Note: the PDK is modified. The flow below ran on IHP SG13G2 with a modified .lib file, in which the cells' delays, pin capacitances and power were randomly rescaled. The results are therefore not those of the original IHP SG13G2. The other PDK files (.lef, .gds, wire RC) are unchanged.

## src/rtl/instruction_queue_register.sv

```systemverilog
// Prefetch FIFO feeding an instruction register that is split into opcode (control) and operand (wbus).
// Latency: a word loaded on one edge can reach the IR on the next edge, so load to control takes 2 edges.
// Backpressure: none; a load into a full FIFO without advance is dropped and sets sticky overflow. Define IR_TRISTATE_EN for a 'z idle wbus.
module instruction_queue_register #(
    parameter int OPCODE_W  = 4,
    parameter int OPERAND_W = 4,
    parameter int DEPTH     = 4,
    localparam int INSTR_W  = OPCODE_W + OPERAND_W,
    localparam int CNT_W    = $clog2(DEPTH + 1)
) (
    input  logic                 clk,
    input  logic                 reset,
    input  logic [INSTR_W-1:0]   instruction,
    input  logic                 load,
    input  logic                 advance,
    input  logic                 send,
    output logic [OPERAND_W-1:0] wbus,
    output logic [OPCODE_W-1:0]  control,
    output logic                 valid,
    output logic                 full,
    output logic                 empty,
    output logic [CNT_W-1:0]     count,
    output logic                 overflow
);
    localparam int PTR_W = $clog2(DEPTH);

    logic [INSTR_W-1:0] mem [DEPTH];
    logic [PTR_W-1:0]   wr_ptr;
    logic [PTR_W-1:0]   rd_ptr;
    logic [INSTR_W-1:0] ir;
    logic               push;
    logic               pop;

    assign full  = (count == CNT_W'(DEPTH));
    assign empty = (count == '0);

    // A full FIFO still accepts a word when the head leaves in the same cycle.
    assign push = load && (!full || advance);
    assign pop  = advance && !empty;

    always_ff @(posedge clk) begin
        if (push) begin
            mem[wr_ptr] <= instruction;
        end
    end

    always_ff @(posedge clk) begin
        if (reset) begin
            wr_ptr   <= '0;
            rd_ptr   <= '0;
            count    <= '0;
            ir       <= '0;
            valid    <= 1'b0;
            overflow <= 1'b0;
        end else begin
            if (push) begin
                wr_ptr <= wr_ptr + PTR_W'(1);
            end
            if (pop) begin
                rd_ptr <= rd_ptr + PTR_W'(1);
            end
            if (push && !pop) begin
                count <= count + CNT_W'(1);
            end else if (pop && !push) begin
                count <= count - CNT_W'(1);
            end
            if (load && full && !advance) begin
                overflow <= 1'b1;
            end
            // No bypass: an advance on an empty FIFO clears the IR even if a load lands now.
            if (advance) begin
                if (!empty) begin
                    ir    <= mem[rd_ptr];
                    valid <= 1'b1;
                end else begin
                    ir    <= '0;
                    valid <= 1'b0;
                end
            end
        end
    end

    // IR is held at zero whenever valid is low, so control needs no extra gating.
    assign control = ir[INSTR_W-1:OPERAND_W];

`ifdef IR_TRISTATE_EN
    assign wbus = (send && valid) ? ir[OPERAND_W-1:0] : {OPERAND_W{1'bz}};
`else
    assign wbus = (send && valid) ? ir[OPERAND_W-1:0] : '0;
`endif

endmodule

```

## config.mk

```make
export PLATFORM = ihp-sg13g2
export DESIGN_NAME = instruction_queue_register
export DESIGN_NICKNAME = d
export VERILOG_FILES = /design/src/rtl/instruction_queue_register.sv
export SDC_FILE = /design/constraint.sdc
export NUM_CORES = 1
export LEC_CHECK = 0
export ABC_AREA = 0
export BUFFER_PORTS_ARGS = -buffer_cell sg13g2_buf_4
export CAP_MARGIN = 20
export CORE_AREA = 18 18 149 152
export DETAILED_ROUTE_END_ITERATION = 10
export DIE_AREA = 0 0 167 170
export GPL_TIMING_DRIVEN = 1
export LIB_FILES = /design/modified/sg13g2_stdcell_typ_1p20V_25C.lib
export PLACE_DENSITY = 0.4
export SLEW_MARGIN = 40
export SYNTH_ARGS = -nofsm -noshare
export SYNTH_HDL_FRONTEND = slang
export SYNTH_SLANG_ARGS = --single-unit
```

## constraint.sdc

```tcl
create_clock -name clk -period 1.7 [get_ports clk]
set_input_delay 0.255 -clock clk [delete_from_list [all_inputs] [get_ports clk]]
set_output_delay 0.255 -clock clk [all_outputs]
set_load 0.1 [all_outputs]
```

## ihp-sg13g2_excerpts/config.mk

```make
# From ihp-sg13g2/config.mk (excerpt)
# The design's config.mk overrides what is set with ?=.
export DONT_USE_CELLS += \
sg13g2_lgcp_1 \
sg13g2_sighold \
sg13g2_slgcp_1 \
sg13g2_dfrbp_2
export MIN_ROUTING_LAYER    ?= Metal2
export MAX_ROUTING_LAYER    ?= Metal5
```

## ihp-sg13g2_excerpts/tech.lef

```lef
# From ihp-sg13g2/lef/sg13g2_tech.lef (excerpt)
LAYER Metal1
  TYPE ROUTING ;
  DIRECTION HORIZONTAL ;
  PITCH 0.42 ;
  WIDTH 0.16 ;
END Metal1
LAYER Metal2
  TYPE ROUTING ;
  DIRECTION VERTICAL ;
  PITCH 0.48 ;
  WIDTH 0.20 ;
END Metal2
LAYER Metal3
  TYPE ROUTING ;
  DIRECTION HORIZONTAL ;
  PITCH 0.42 ;
  WIDTH 0.20 ;
END Metal3
LAYER Metal4
  TYPE ROUTING ;
  DIRECTION VERTICAL ;
  PITCH 0.48 ;
  WIDTH 0.20 ;
END Metal4
LAYER Metal5
  TYPE ROUTING ;
  DIRECTION HORIZONTAL ;
  PITCH 0.42 ;
  WIDTH 0.20 ;
END Metal5
# From ihp-sg13g2/lef/sg13g2_stdcell.lef (excerpt)
SITE CoreSite
  CLASS CORE ;
  SIZE 0.48 BY 3.78 ;
END CoreSite
```

## ihp-sg13g2_excerpts/setRC.tcl

```tcl
# From ihp-sg13g2/setRC.tcl (excerpt)
# Resistance in kohm and capacitance in pF, per um of wire. Final timing uses extracted values instead.
set_layer_rc -layer Metal2 -resistance 2.53519E-03 -capacitance 1.69121E-04
set_layer_rc -layer Metal3 -resistance 1.54329E-03 -capacitance 1.82832E-04
set_layer_rc -layer Metal4 -resistance 6.31424E-04 -capacitance 1.66454E-04
set_layer_rc -layer Metal5 -resistance 6.84051E-04 -capacitance 8.57431E-05
set_wire_rc -signal -resistance 2.07259E-03 -capacitance 1.73072E-04
set_wire_rc -clock -resistance 2.48603E-03 -capacitance 1.44812E-04
```

## ihp-sg13g2_excerpts/modified/cells.lib

```liberty
/* modified .lib: these are not the original PDK's values */
/* Excerpt of the modified library that the flow read. It holds, for a selection of cell families,
   the type with the most total area after synthesis (run 1). It also covers part of the worst setup
   path after synthesis (run 1). Some of that path's arcs have their delay table, with only the
   index points near the path's slews and loads. Where several tables fit an arc's edges, the
   slowest sets its delay; tables that set no delay on this path are left out. Further tables are
   examples, with their first few index points only. Everything else is left out. */
/* /design/modified/sg13g2_stdcell_typ_1p20V_25C.lib (modified) */
library (sg13g2_stdcell_typ_1p20V_25C) {
  delay_model : table_lookup;
  capacitive_load_unit (1,pf);
  leakage_power_unit : "1pW";
  time_unit : "1ns";
  voltage_unit : "1V";
  nom_voltage : 1.2;
  power_lut_template (POWER_7x7ds1) {
    variable_1 : input_transition_time;
    variable_2 : total_output_net_capacitance;
  }
  lu_table_template (TIMING_DELAY_7x7ds1) {
    variable_1 : input_net_transition;
    variable_2 : total_output_net_capacitance;
  }
  power_lut_template (passive_POWER_7x1ds1) {
    variable_1 : input_transition_time;
  }
  cell (sg13g2_a21o_1) {
    area : 12.7008;
    cell_leakage_power : 80.731;
    pin (X) {
      direction : "output";
      function : "((A1*A2)+B1)";
      timing () {
        related_pin : "A1";
        timing_sense : positive_unate;
        timing_type : combinational;
        when : "!B1";
        cell_fall (TIMING_DELAY_7x7ds1) {
          index_1 ("0.0186, 0.0966");
          index_2 ("0.001, 0.0234, 0.039");
          values ( \
            "0.0653422, 0.110526, 0.135879", \
            "0.0865589, 0.132223, 0.157702" \
          );
        }
      }
    }
    pin (A1) {
      direction : "input";
      capacitance : 0.00356003;
    }
    pin (A2) {
      direction : "input";
      capacitance : 0.00367762;
    }
    pin (B1) {
      direction : "input";
      capacitance : 0.00344744;
    }
  }
  cell (sg13g2_and2_1) {
    area : 9.072;
    cell_leakage_power : 70.1811;
    pin (X) {
      direction : "output";
      function : "(A*B)";
      timing () {
        related_pin : "A";
        timing_sense : positive_unate;
        timing_type : combinational;
        cell_rise (TIMING_DELAY_7x7ds1) {
          index_1 ("0.0186, 0.0966");
          index_2 ("0.001, 0.0234, 0.039");
          values ( \
            "0.0636456, 0.129679, 0.171634", \
            "0.0945477, 0.161515, 0.203397" \
          );
        }
      }
      internal_power () {
        related_pin : "B";
        rise_power (POWER_7x7ds1) {
          index_1 ("0.0186, 0.0966");
          index_2 ("0.001, 0.0234");
          values ( \
            "0.00929715, 0.00977599", \
            "0.00900383, 0.00943248" \
          );
        }
      }
    }
    pin (A) {
      direction : "input";
      capacitance : 0.00378841;
    }
    pin (B) {
      direction : "input";
      capacitance : 0.00377882;
    }
  }
  cell (sg13g2_buf_8) {
    area : 23.5872;
    cell_leakage_power : 297.857;
    pin (X) {
      direction : "output";
      function : "A";
      timing () {
        related_pin : "A";
        timing_sense : positive_unate;
        timing_type : combinational;
        cell_rise (TIMING_DELAY_7x7ds1) {
          index_1 ("0.0186, 0.0966, 0.174");
          index_2 ("0.001, 0.1872");
          values ( \
            "0.0586639, 0.135147", \
            "0.0983624, 0.17608", \
            "0.12419, 0.203969" \
          );
        }
      }
    }
    pin (A) {
      direction : "input";
      capacitance : 0.0114781;
    }
  }
  cell (sg13g2_dfrbpq_1) {
    area : 48.9888;
    cell_leakage_power : 250.153;
    pin (Q) {
      direction : "output";
      function : "IQ";
      timing () {
        related_pin : "CLK";
        timing_sense : non_unate;
        timing_type : rising_edge;
        cell_fall (TIMING_DELAY_7x7ds1) {
          index_1 ("0.0186, 0.0966, 0.174");
          index_2 ("0.108, 0.18");
          values ( \
            "0.34095, 0.47769", \
            "0.373364, 0.5105", \
            "0.395032, 0.531737" \
          );
        }
      }
    }
    pin (CLK) {
      direction : "input";
      capacitance : 0.00324053;
      internal_power () {
        rise_power (passive_POWER_7x1ds1) {
          index_1 ("0.0186, 0.0966");
          values ( \
            "0.012041, 0.0116199" \
          );
        }
      }
    }
    pin (D) {
      direction : "input";
      capacitance : 0.00166096;
    }
    pin (RESET_B) {
      direction : "input";
      capacitance : 0.00595139;
    }
    ff (IQ,IQN) {
      clear : "RESET_B'";
      clocked_on : "CLK";
      next_state : "D";
    }
  }
  cell (sg13g2_inv_8) {
    area : 18.144;
    cell_leakage_power : 256.94;
    pin (Y) {
      direction : "output";
      function : "!(A)";
      timing () {
        related_pin : "A";
        timing_sense : negative_unate;
        timing_type : combinational;
        cell_rise (TIMING_DELAY_7x7ds1) {
          index_1 ("0.0186, 0.0966, 0.174");
          index_2 ("0.001, 0.1872");
          values ( \
            "0.0143719, 0.0744726", \
            "0.0264436, 0.111773", \
            "0.0322109, 0.141383" \
          );
        }
      }
    }
    pin (A) {
      direction : "input";
      capacitance : 0.0262673;
    }
  }
  cell (sg13g2_mux2_1) {
    area : 18.144;
    cell_leakage_power : 128.096;
    pin (X) {
      direction : "output";
      function : "(!S*A0)+(S*A1)";
      timing () {
        related_pin : "A0";
        timing_sense : positive_unate;
        timing_type : combinational;
        cell_rise (TIMING_DELAY_7x7ds1) {
          index_1 ("0.0186, 0.0966");
          index_2 ("0.001, 0.0234, 0.039");
          values ( \
            "0.0754296, 0.142855, 0.185236", \
            "0.109336, 0.177079, 0.219553" \
          );
        }
      }
      internal_power () {
        related_pin : "S";
        rise_power (POWER_7x7ds1) {
          index_1 ("0.0186, 0.0966");
          index_2 ("0.001, 0.0234, 0.039");
          values ( \
            "0.00998445, 0.0104031, 0.0104334", \
            "0.00988397, 0.0102814, 0.0103456" \
          );
        }
      }
    }
    pin (A0) {
      direction : "input";
      capacitance : 0.00386496;
    }
    pin (A1) {
      direction : "input";
      capacitance : 0.00400961;
    }
    pin (S) {
      direction : "input";
      capacitance : 0.00701993;
    }
  }
  cell (sg13g2_nand2_1) {
    area : 7.2576;
    cell_leakage_power : 65.8089;
    pin (Y) {
      direction : "output";
      function : "!(A*B)";
    }
    pin (A) {
      direction : "input";
      capacitance : 0.00392486;
    }
    pin (B) {
      direction : "input";
      capacitance : 0.00405024;
    }
  }
  cell (sg13g2_nand2b_1) {
    area : 9.072;
    pin (Y) {
      direction : "output";
      function : "!(!A_N*B)";
      timing () {
        related_pin : "A_N";
        timing_sense : positive_unate;
        timing_type : combinational;
        cell_rise (TIMING_DELAY_7x7ds1) {
          index_1 ("0.3294, 0.6408, 1.263, 2.5074");
          index_2 ("0.001, 0.0234");
          values ( \
            "0.0803067, 0.120951", \
            "0.103934, 0.148235", \
            "0.136239, 0.187861", \
            "0.178008, 0.241784" \
          );
        }
      }
    }
    pin (A_N) {
      direction : "input";
      capacitance : 0.00304936;
    }
    pin (B) {
      direction : "input";
      capacitance : 0.0041145;
    }
  }
  cell (sg13g2_nor2_1) {
    area : 7.2576;
    cell_leakage_power : 43.1202;
    pin (Y) {
      direction : "output";
      function : "!(A+B)";
      timing () {
        related_pin : "B";
        timing_sense : negative_unate;
        timing_type : combinational;
        cell_fall (TIMING_DELAY_7x7ds1) {
          index_1 ("0.0186, 0.0966, 0.174");
          index_2 ("0.0234, 0.039, 0.0648");
          values ( \
            "0.0641543, 0.0941436, 0.143674", \
            "0.104209, 0.136756, 0.187368", \
            "0.134117, 0.172424, 0.227682" \
          );
        }
      }
    }
    pin (A) {
      direction : "input";
      capacitance : 0.0031319;
    }
    pin (B) {
      direction : "input";
      capacitance : 0.00300663;
    }
  }
  cell (sg13g2_nor3_1) {
    area : 9.072;
    pin (Y) {
      direction : "output";
      function : "!(A+B+C)";
      timing () {
        related_pin : "B";
        timing_sense : negative_unate;
        timing_type : combinational;
        cell_rise (TIMING_DELAY_7x7ds1) {
          index_1 ("0.3294, 0.6408");
          index_2 ("0.039, 0.0648, 0.108, 0.18");
          values ( \
            "0.448755, 0.646473, 0.975479, 1.5234", \
            "0.534953, 0.741183, 1.07361, 1.62204" \
          );
        }
      }
    }
    pin (A) {
      direction : "input";
      capacitance : 0.00310131;
    }
    pin (B) {
      direction : "input";
      capacitance : 0.00311293;
    }
    pin (C) {
      direction : "input";
      capacitance : 0.00298572;
    }
  }
  cell (sg13g2_o21ai_1) {
    area : 9.072;
    cell_leakage_power : 105.111;
    pin (Y) {
      direction : "output";
      function : "!((A1+A2)*B1)";
      timing () {
        related_pin : "A1";
        timing_sense : negative_unate;
        timing_type : combinational;
        cell_rise (TIMING_DELAY_7x7ds1) {
          index_1 ("0.0186, 0.0966, 0.174");
          index_2 ("0.001, 0.0234, 0.039");
          values ( \
            "0.0568153, 0.190083, 0.281336", \
            "0.0810461, 0.217627, 0.309121", \
            "0.0968014, 0.2412, 0.333029" \
          );
        }
      }
    }
    pin (A1) {
      direction : "input";
      capacitance : 0.00424815;
    }
    pin (A2) {
      direction : "input";
      capacitance : 0.00420916;
    }
    pin (B1) {
      direction : "input";
      capacitance : 0.00404413;
    }
  }
  cell (sg13g2_tiehi) {
    area : 7.2576;
    cell_leakage_power : 30.775;
    pin (L_HI) {
      direction : "output";
      function : "1";
    }
  }
  cell (sg13g2_xnor2_1) {
    area : 14.5152;
    cell_leakage_power : 114.913;
    pin (Y) {
      direction : "output";
      function : "!(A^B)";
      timing () {
        related_pin : "A";
        timing_sense : non_unate;
        timing_type : combinational;
        cell_rise (TIMING_DELAY_7x7ds1) {
          index_1 ("0.0186, 0.0966, 0.174");
          index_2 ("0.001, 0.0234");
          values ( \
            "0.0326377, 0.111849", \
            "0.0491627, 0.13115", \
            "0.0594283, 0.14782" \
          );
        }
      }
    }
    pin (A) {
      direction : "input";
      capacitance : 0.00640884;
    }
    pin (B) {
      direction : "input";
      capacitance : 0.00580067;
    }
  }
}
```

(results with the modified .lib)
* Yosys cells after proc, flatten, opt, wreduce, memory -nomap -nowiden
Memories as Yosys holds them, arrays and structs flattened. A register that Yosys moved wholly into a read port is not among the register bits. Index checks and enable logic that the tools add are counted.
Word-level totals: register bits after elaboration 17, latch bits 0, bits in writable memories 32, bits in read-only memories 0, input bits 13, output and inout bits 15, memories kept 1
Memory list:
- mem | words 4, width 8, rd ports 1, clocked after Yosys merged registers in 1, write ports 1, RTL line 27 | logic [INSTR_W-1:0] mem [DEPTH];
Cells by class: add/subtract/negate cells 4, multipliers 0, div/mod/pow operators 0, order comparisons 0, equal/unequal tests 1, shift-type cells 0, mux-type cells 9, bitwise operators 0, reductions and logical operators 15
Operators with widths (number):
- 2-to-1 mux 8 bit | 1
- logical AND 1 bit | 7
- 2-to-1 mux 3 bit | 2
- zero test 1 bit | 5
- adder 2 x 1 -> 2 bit, second input constant | 2
- 2-to-1 mux 2 bit | 2
- 2-to-1 mux 4 bit | 1
- adder 3 x 1 -> 3 bit, second input constant | 1
- == test 3 bit, second input constant | 1
- zero test 3 bit | 1
- 2-to-1 mux 1 bit | 3
- subtractor 3 x 1 -> 3 bit, second input constant | 1
- nonzero test 2 bit | 1
- logical OR 1 bit | 1

* Logic depth before layout (Yosys ltp)
Gate-level depths: netlist (run 1).
depth after elaboration 8, depth in mapped cells 6

* Least setup slack after synthesis (run 1)
OpenSTA, ideal clock, no wires.
path type flip-flop to flip-flop, from register count[0], to register ir[0], library setup time 100 ps, arrival 1680 ps, slack -80 ps, cell stages (with the launch flop) 5, path through dfrbpq_1 > nor3_1 > nand2b_1 > nor2_1 > a21o_1
On the way: word-level cells in the longest chain between the ends 2
Ends and longest elaborated chain:
- start, declared | RTL line 22 | output logic [CNT_W-1:0] count,
- start signal, assigned | RTL line 63 | count <= count + CNT_W'(1);
- start signal, assigned | RTL line 65 | count <= count - CNT_W'(1);
- zero test 3 bit | RTL line 35 | assign empty = (count == '0);
- via empty | RTL line 21 | output logic empty,
- 2-to-1 mux 8 bit | RTL line 72 | if (!empty) begin
- end signal, assigned | RTL line 73 | ir <= mem[rd_ptr];
- end, declared | RTL line 30 | logic [INSTR_W-1:0] ir;
The timed path passes the listed nets, and every way through them passes these cells. A chain may end at the register's enable or synchronous reset.

* Worst setup path in the final report (run 1)
from register count[0], to output empty
On the way: word-level cells in the longest chain between the ends 1
Ends and longest elaborated chain (RTL line):
- zero test 3 bit | 35
- end, declared | 21
Every way passes these cells.

* Use of the excerpt's cells after synthesis (run 1)
Cells by type:
- dfrbpq_1 | number 51, total area 2498.4 um2
- mux2_1 | number 32, total area 580.6 um2
- and2_1 | number 16, total area 145.2 um2
- a21o_1 | number 8, total area 101.6 um2
- o21ai_1 | number 6, total area 54.4 um2
- nor2_1 | number 7, total area 50.8 um2
- buf_8 | number 2, total area 47.2 um2
- nor3_1 | number 4, total area 36.3 um2
- nand2_1 | number 4, total area 29.0 um2
- xnor2_1 | number 2, total area 29.0 um2
- inv_8 | number 1, total area 18.1 um2
- nand2b_1 | number 1, total area 9.1 um2
- tiehi | number 1, total area 7.3 um2
- types not in the excerpt (20) | number 46, total area 722.1 um2
- all cells | number 181, total area 4329.2 um2

* Worst setup path after synthesis (run 1), arc by arc
OpenSTA, ideal clock, no wires.
Start of the path: path type flip-flop to flip-flop, clock arrival at the launching flip-flop 0.0000 ns
Arc by arc:
- dfrbpq_1 | timing arc CLK to Q, edges rise to fall, input transition 0.0000 ns, load 0.1324 pF, arc delay 0.3795 ns
- nor3_1 | timing arc B to Y, edges fall to rise, input transition 0.3477 ns, load 0.1062 pF, arc delay 0.9672 ns
- nand2b_1 | timing arc A_N to Y, edges rise to rise, input transition 1.1535 ns, load 0.0128 pF, arc delay 0.1571 ns
- nor2_1 | timing arc B to Y, edges rise to fall, input transition 0.0521 ns, load 0.0286 pF, arc delay 0.0917 ns
- a21o_1 | timing arc A1 to X, edges fall to fall, input transition 0.0844 ns, load 0.0017 pF, arc delay 0.0846 ns
End of the path: arrival 1.6801 ns, data required time 1.5997 ns, slack -0.0804 ns

(results with the modified .lib)
==> impl_metrics.csv, run 1 <==
group,metric,value,unit
status,outcome,"completed",
global_route,grt_overflow,0,
critical_path,cp_slowest_cell,"buf_4",
clock_network,path_clk_slew,60,ps
critical_path,worstSetupPathType,"reg2out",
layout,instances_no_fill,269,
route,drtAntennaViolNets,0,
critical_path,slowest_delay,220,ps
route,metal2_length,4.08,mm
placement,dp_slack,410,ps
critical_path,end_kind,"output pin",
layout,area_delta_synth_final,18.7,%
sta,rsz0062_at_grt,"false",
route,routed-wl-metal3,3.17,mm
yosys,synth.distinct_cells,33,
clock_network,ctsResizeCount,0,
layout,nets,279,
global_route,grt_pass1_wl,11.0,mm
power_and_ir_drop,comb_power_share,0.116,
power_and_ir_drop,cellPowerDensity,594,mW/mm^2
power_and_ir_drop,switchingPower,0.000557,W
clock_network,clock_latency,270,ps
placement,gp_congestion,0.450,
placement,hpwl,5.12,mm
clock_network,htreeDepth,3,
sta,min_period,1240,ps
clock_network,cts_hold_buf,0,
power_and_ir_drop,power_switching_share,0.182,
sta,max_freq,804,MHz
yosys,netlist_area,0.00433,mm^2
sta,slew_viol_final,0,
floorplan,initial_core_util,0.251,
clock_network,cts_sinks,51,
placement,port_buffers,27,
job,drv_cap,0,
sta,slew_headroom,0.796,
critical_path,arrival,990,ps
route,remaining_drc_errors,0,
clock_network,cts_tree,"built",
sta,fin_setup_tns,0,ps
clock_network,clk_path_buf_depth,2,
power_and_ir_drop,peakVddDrop,3.67,mV
floorplan,die_area,0.0284,mm^2
sta,setup_ws,456,ps
power_and_ir_drop,clkPwrFrac,0.181,
power_and_ir_drop,p_int,0.00250,W
layout,finish.utilization,0.298,
clock_network,postCtsSetupBuffers,0,
route,wl_per_cell,27.0,um
global_route,track_usage,0.0369,
yosys,ys_dominant_reg_cell,"dfrbpq_1",
sta,finalSetupViolations,0,
power_and_ir_drop,p_leak,413,nW
sta,fin_crit_sh,0.732,
yosys,synth_cells,181,
yosys,ys_seq_elements,51,
yosys,avgSynthCellArea,23.9,um^2
sta,fin_worst_skew,7.69,ps
yosys,synth-seq-area-share,0.577,
sta,drv_fanout,0,
sta,finalHoldViolCount,0,
yosys,yosysTopAreaCell,"dfrbpq_1",
layout,n_antenna_cell,0,
critical_path,crit_required,1440,ps
floorplan,rows,35,
global_route,grt_pass1_vias,1607,
floorplan,core_area,0.0173,mm^2
route,first_iter_violations,54,
yosys,synth_top_area_share,0.577,
yosys,ys_warn_count,1,
route,drt-total-wl,7.26,mm
power_and_ir_drop,p_seq_frac,0.703,
global_route,grt_max_degree,9,
critical_path,crit_chain,"buf_1 -> nor3_2 -> buf_4",
critical_path,rr_worst_depth,4,
floorplan,die_y,170,um
floorplan,num_tap_cells,0,
placement,dp.cells,255,
critical_path,critPathMaxFanout,8,
critical_path,cp-start-kind,"flip-flop",
yosys,netlist_top_cells_area,"dfrbpq_1, mux2_1, mux4_1, and2_1, a21o_1",
sta,tightest_slew,511,ps
route,vias,1421,
route,drt_pass1_iterations,4,
hold_path,hp-class,"in2reg",
clock_network,root_buffer,"buf_4",
route,wl_metal4,5,um
floorplan,pin_count,28,
hold_path,holdPathStages,2,
route,avgViaCountPerCell,5.28,
floorplan,dieWidth,167,um
global_route,antenna_found_initial,0,
clock_network,cts_buffers,9,
layout,drive_gt1_frac,0.164,
-- worst paths after layout --
kind / start / end / slack, ps
max: count[0] / empty / 460
min: reset / count[1] / 130
max reg2reg: count[1] / mem[3][1] / 520
min reg2reg: overflow / overflow / 260
-- layer usage --
metal,vias up,share of wire,track usage
Metal1,810,-,-
Metal5,-,0,0
Metal4,0,0.00069,0
Metal2,607,0.56,0.0949
Metal3,4,0.44,0.0577
-- worst max-delay path: cells and delay by family (launching register included) --
family | cells | cell delay (ps)
AND/OR/NAND/NOR | 1 | 150
flip-flops | 1 | 170
buffers and inverters | 2 | 400
-- layout by cell type, fill, tap and decap left out --
| cell type | synthesis | final |
|---|---|---|
| dfrbpq_1 | 51 | 51 |
| nor2b_1 | 2 | 2 |
| nor2_1 | 7 | 7 |
| and4_1 | 1 | 1 |
| nor4_1 | 1 | 1 |
| mux4_1 | 8 | 8 |
| nand3b_1 | 1 | 1 |
| inv_1 | 3 | 8 |
| and3_1 | 1 | 1 |
| nand2_1 | 4 | 4 |
| inv_8 | 1 | 1 |
| and2_1 | 16 | 16 |
| buf_4 | 2 | 36 |
| a21o_1 | 8 | 8 |
| nor2_2 | 1 | 1 |
| a221oi_1 | 1 | 1 |
| buf_1 | 6 | 9 |
| nor3_2 | 1 | 2 |
| xnor2_1 | 2 | 2 |
| mux2_1 | 32 | 32 |
| inv_2 | 1 | 1 |
| nor3_1 | 4 | 3 |
| nand4_1 | 2 | 2 |
| tiehi | 1 | 51 |
| nand3_1 | 2 | 2 |
| nor4_2 | 1 | 1 |
| and3_2 | 1 | 1 |
| nand2b_1 | 1 | 1 |
| o21ai_1 | 6 | 6 |
| buf_2 | 2 | 1 |
| a21oi_1 | 8 | 8 |
-- flip-flops by register name, summed over array words and instances, names as in the netlist, named ones only --
name	flops
wr_ptr	2
valid	1
rd_ptr	2
overflow	1
mem	32
ir	8
count	3
-- power by group through the flow --
stage / Clock [W] / Combinational (W) / Sequential (W)
2_1_floorplan: 0 / 0.000286 / 0.00216
3_3_place_gp: 0 / 0.000355 / 0.00218
3_5_place_dp: 0 / 0.000356 / 0.00218
4_1_cts: 0.000571 / 0.000359 / 0.00215
5_1_grt: 0.000624 / 0.000385 / 0.00217
6_report: 0.000552 / 0.000354 / 0.00215
-- through the flow --
step / area [um^2] / power (W) / hold slack [ps]
5_1_grt: 5140 / 0.00317 / 108
3_5_place_dp: 4980 / 0.00254 / 244
3_3_place_gp: 4980 / 0.00254 / 243
4_1_cts: 5140 / 0.00308 / 120
2_1_floorplan: 4700 / 0.00244 / 233
6_report: 5140 / 0.00305 / 134
-- cell type report --
cell class	count	area, um^2
fill	1142	12100
sequential	51	2500
multi-input combinational	111	1610
timing repair buffer	37	466
tie	51	370
clock buffer	9	131
inverter	5	41.7
clock inverter	5	27.2
-- cells by family (layout without fill, tap and decap cells) --
group | after synthesis | in the layout | share of synthesized area
AO/OA/AOI/OAI | 23 | 23 | 0.0562
XOR/XNOR | 2 | 2 | 0.00671
buffers and inverters | 18 | 56 | 0.0520
flip-flops | 51 | 51 | 0.577
multiplexers | 40 | 40 | 0.205
other | 1 | 51 | 0.00168
AND/OR/NAND/NOR | 46 | 46 | 0.102
-- cells in the mapped netlist (2+ instances only) --
| cell type | instances |
|---|---|
| xnor2_1 | 2 |
| nand4_1 | 2 |
| nor3_1 | 4 |
| nand2_1 | 4 |
| nor2b_1 | 2 |
| a21o_1 | 8 |
| mux2_1 | 32 |
| dfrbpq_1 | 51 |
| mux4_1 | 8 |
| buf_2 | 2 |
| buf_1 | 6 |
| nor2_1 | 7 |
| inv_1 | 3 |
| buf_4 | 2 |
| buf_8 | 2 |
| nand3_1 | 2 |
| and2_1 | 16 |
| o21ai_1 | 6 |
| a21oi_1 | 8 |
(Power assumes the default switching activity.)
==> run 2: changes to the inputs <==
- PLACE_DENSITY: 0.4 -> 0.42
- clock period: 1.7 -> 1.1 ns (I/O delays scaled with it)
(results with the modified .lib)
==> run 2 against run 1 <==
  * Core utilization grew 1.3 points
  * Count of clock-buffer cells in the layout grew 2
  * Critical path depth is the same
  * Clock skew shrank 2.4 ps
  * First-iteration DRC count shrank 41%
  * Highest routed layer is now Metal3
==> impl_metrics.csv, run 2 (synthesized netlist as in run 1, its figures left out) <==
group,metric,value,unit
critical_path,cp_slowest_cell,"dfrbpq_2",
floorplan,pin_count,28,
route,avgViaCountPerCell,5.35,
power_and_ir_drop,cellPowerDensity,890,mW/mm^2
floorplan,core_area,0.0173,mm^2
route,drtAntennaViolNets,0,
floorplan,die_area,0.0284,mm^2
critical_path,arrival,860,ps
power_and_ir_drop,fin_total_pwr,0.00477,W
clock_network,cts_tree,"built",
placement,dp.cells,258,
power_and_ir_drop,p_leak,408,nW
layout,n_antenna_cell,0,
route,vias,1477,
clock_network,cts_sinks,51,
global_route,antenna_found_initial,0,
global_route,grt_overflow,0,
route,drt_pass1_iterations,4,
route,top_layer,"Metal3",
critical_path,crit_required,940,ps
clock_network,htreeDepth,3,
hold_path,hp-class,"in2reg",
layout,nets,284,
clock_network,clk_path_buf_depth,2,
floorplan,rows,35,
sta,finalHoldViolCount,0,
global_route,track_usage,0.0370,
route,drt-total-wl,7.26,mm
critical_path,rrSetupSlack,130,ps
hold_path,holdPathStages,2,
layout,mostFrequentLayoutCell,"tiehi",
floorplan,num_tap_cells,0,
clock_network,cts_hold_buf,0,
route,remaining_drc_errors,0,
sta,slew_viol_final,0,
critical_path,cp-start-kind,"flip-flop",
layout,instances_no_fill,276,
sta,finalSetupViolations,0,
sta,slew_headroom,0.881,
sta,hold_ws,51.8,ps
critical_path,critical_path_buf_inv_count,2,
sta,drv_fanout,0,
layout,drive_gt1_frac,0.221,
route,wl_metal4,0,um
route,first_iter_violations,32,
clock_network,clock_latency,270,ps
hold_path,min_from,"reset",
floorplan,die_y,170,um
placement,gp_congestion,0.452,
critical_path,rr_worst_depth,6,
power_and_ir_drop,peakVddDrop,4.52,mV
critical_path,slowest_delay,190,ps
sta,max_freq,973,MHz
job,drv_cap,0,
route,routed-wl-metal3,3.22,mm
clock_network,path_clk_slew,60,ps
global_route,grt_max_degree,9,
sta,fin_worst_skew,5.32,ps
global_route,grt_pass1_wl,11.2,mm
sta,rsz0062_at_grt,"false",
critical_path,end_kind,"output pin",
layout,largest_reg_flops,32,
critical_path,critPathMaxFanout,6,
floorplan,initial_core_util,0.251,
layout,largest_register,"mem",
layout,final_cell_mix,"tiehi, dfrbpq_1, mux2_1",
sta,min_period,1030,ps
critical_path,r2r-end,"ir[6]",
critical_path,r2r-start,"count[2]",
sta,tightest_slew,297,ps
sta,fin_crit_sh,0.935,
placement,port_buffers,27,
clock_network,root_buffer,"buf_4",
layout,reg_top3,"mem (32), ir (8), count (3)",
critical_path,worstSetupPathType,"reg2out",
placement,hpwl,5.15,mm
status,outcome,"completed",
critical_path,cp_top_family,"buffers and inverters",
route,wl_per_cell,26.3,um
clock_network,cts_buffers,9,
critical_path,crit_chain,"buf_2 -> nor3_2 -> buf_8",
floorplan,dieWidth,167,um
route,metal2_length,4.05,mm
layout,area_delta_synth_final,23.7,%
global_route,grt_pass1_vias,1661,
run 2: changes by cell type in the layout (fill, tap and decap cells not counted):
cell,previous run,this run
and2_1,16,11
and2_2,0,5
buf_2,1,2
buf_4,36,31
buf_8,0,11
dfrbpq_1,51,47
dfrbpq_2,0,4
nor2_1,7,6
nor2_2,1,2
run 2: final cells by class:
cell class / count / area [um^2]
Tie cell: 51 / 370
Clock buffer: 11 / 145
Timing Repair Buffer: 42 / 648
Sequential cell: 51 / 2510
Multi-Input combinational cell: 111 / 1620
Inverter: 5 / 41.7
Clock inverter: 5 / 27.2
Fill cell: 1129 / 11900
run 2: metrics by stage:
stage	utilization	setup slack, ps	area, um^2	setup TNS (ps)
finish	0.310	71.9	5360	0
global route	0.310	1.19	5360	0
floorplan	-	-50.2	4720	-447
CTS	0.307	7.72	5310	0
global placement	0.294	13.0	5080	0
detailed placement	0.294	-47.4	5080	-300
run 2: per-layer routing:
metal	global-route usage	vias up
Metal4	0	0
Metal2	0.0936	656
Metal1	-	821
Metal3	0.0588	0
Metal5	0	-
run 2: report_power, final:
part / switching [W] / internal (W)
Combinational: 0.000257 / 0.000343
Clock: 0.000467 / 0.000396
Sequential: 0.000132 / 0.00317
run 2: how the worst max path moves through the flow:
| stage | from | to | slack, ps | cells after the start |
|---|---|---|---|---|
| detailed placement | advance | mem[0][6] | -50 | 5 |
| global route | valid | wbus[2] | 1 | 3 |
| CTS | count[0] | mem[0][6] | 8 | 4 |
| finish | count[2] | empty | 70 | 3 |
| global placement | advance | mem[0][7] | 10 | 5 |
| floorplan | count[2] | ir[0] | -50 | 4 |
run 2: what timing repair did:
action / in CTS / in global routing
endpoints found under the hold margin: 0 / 0
pin swaps: 2 / 3
gates resized for setup: 7 / 4
endpoints found under the setup margin: 6 / 24
setup buffers: 1 / 1
==> run 3: changes to the inputs <==
- PLACE_DENSITY: 0.42 -> 0.4
- clock period: 1.1 -> 1.2 ns (I/O delays scaled with it)
(results with the modified .lib)
==> run 3 against run 2 <==
  * Via count down 0.81%
  * Core utilization down 0.61 points
  * Design area down 2.0%
  * Flip-flop and latch count unchanged
  * Critical path type unchanged
  * Critical endpoint unchanged
==> impl_metrics.csv, run 3 (synthesized netlist as in run 1, its figures left out) <==
group,metric,value,unit
status,outcome,"completed",
sta,finalHoldViolCount,0,
critical_path,crit_end,"empty",
layout,largest_reg_flops,32,
layout,largest_register,"mem",
floorplan,num_tap_cells,0,
sta,finalSetupViolations,0,
sta,slew_headroom,0.797,
floorplan,pin_count,28,
layout,reg_top3,"mem (32), ir (8), count (3)",
sta,rsz0062_at_grt,"false",
clock_network,root_buffer,"buf_4",
clock_network,clk_path_buf_depth,2,
clock_network,path_clk_slew,60,ps
global_route,track_usage,0.0387,
critical_path,r2r-end,"ir[1]",
sta,fin_crit_sh,0.910,
critical_path,cp-start-kind,"flip-flop",
route,remaining_drc_errors,0,
placement,gp_congestion,0.453,
critical_path,worstSetupPathType,"reg2out",
route,wl_per_cell,27.4,um
layout,multi_input_area,0.00161,mm^2
global_route,grt_pass1_wl,11.5,mm
critical_path,r2r-start,"count[0]",
critical_path,critPathMaxFanout,8,
global_route,grt_pass1_vias,1596,
layout,drive_gt1_frac,0.193,
sta,slew_viol_final,0,
power_and_ir_drop,p_leak,408,nW
critical_path,rr_worst_depth,7,
route,avgViaCountPerCell,5.35,
placement,port_buffers,27,
layout,final_cell_mix,"tiehi, dfrbpq_1, buf_4",
job,drv_cap,0,
placement,hpwl,5.42,mm
route,drtAntennaViolNets,0,
floorplan,die_area,0.0284,mm^2
layout,n_antenna_cell,0,
critical_path,arrival,910,ps
global_route,grt_max_degree,9,
clock_network,clock_latency,270,ps
layout,area_delta_synth_final,21.3,%
sta,fin_setup_tns,0,ps
route,vias,1465,
power_and_ir_drop,peakVddDrop,8.89,mV
global_route,grt_overflow,0,
critical_path,crit_required,1020,ps
sta,drv_fanout,0,
layout,n_fill_cell,1147,
route,drt-total-wl,7.52,mm
hold_path,hp-class,"in2reg",
critical_path,crit_start,"count[0]",
route,drt_pass1_iterations,4,
floorplan,die_y,170,um
clock_network,cts_tree,"built",
clock_network,cts_buffers,9,
sta,fin_worst_skew,4.51,ps
sta,min_period,1090,ps
sta,tightest_slew,510,ps
floorplan,initial_core_util,0.251,
floorplan,core_area,0.0173,mm^2
route,first_iter_violations,32,
floorplan,dieWidth,167,um
layout,nets,284,
critical_path,rrSetupSlack,140,ps
clock_network,cts_sinks,51,
layout,mostFrequentLayoutCell,"tiehi",
power_and_ir_drop,cellPowerDensity,828,mW/mm^2
clock_network,htreeDepth,3,
critical_path,end_kind,"output pin",
sta,max_freq,916,MHz
global_route,antenna_found_initial,0,
sta,hold_ws,61.0,ps
floorplan,rows,35,
layout,seq_area,0.00250,mm^2
==> run 3: metal layers <==
layer	track usage	vias up	routed length [um]
Metal1	-	824	-
Metal2	0.0996	639	4120
Metal3	0.0604	2	3390
Metal4	0	0	7
Metal5	0	-	0
==> run 3: per-stage QoR <==
stage          cells  setup slack (ps)  utilization  instance area (um^2)  power (W)
6_report         274               108        0.304                  5250    0.00435
5_1_grt          274              10.1        0.304                  5250    0.00452
4_1_cts          273              14.5        0.302                  5220    0.00439
3_5_place_dp     259              57.0        0.293                  5060    0.00361
3_3_place_gp     259              48.4        0.293                  5060    0.00361
2_1_floorplan    231              19.0            -                  4700    0.00346
==> run 3: critical path, stage by stage (launching register included) <==
cell and delay (ps):
dfrbpq_2 170, buf_1 170, nor3_2 160, buf_8 150
==> run 3: worst min-delay path by stage <==
stage | from | to | slack [ps] | cells after the start
CTS | reset | wr_ptr[0] | 40 | 2
finish | reset | wr_ptr[1] | 60 | 2
global route | reset | wr_ptr[0] | 20 | 2
detailed placement | overflow | overflow | 240 | 2
floorplan | rd_ptr[1] | flip-flop | 230 | 2
global placement | overflow | overflow | 240 | 2
==> run 3: where the power goes <==
group	internal [W]	switching [W]	total [W]
registers	0.00291	0.000132	0.00304
logic	0.000306	0.000227	0.000533
clock network	0.000341	0.000433	0.000774
==> run 3: cell type report <==
type                    instances  share of cell area
clock buffers                   9              0.0249
clock inverters                 5             0.00518
inverters                       5             0.00795
multi-input cells             111               0.306
flip-flops and latches         51               0.477
tie cells                      51              0.0705
repair buffers                 42               0.109
==> run 3: repair_timing <==
| action | CTS | global route |
|---|---|---|
| setup buffers | 0 | 1 |
| pin swaps | 0 | 1 |
| endpoints found under the setup margin | 1 | 3 |
| resized for setup | 1 | 3 |
| hold buffers | 0 | 0 |
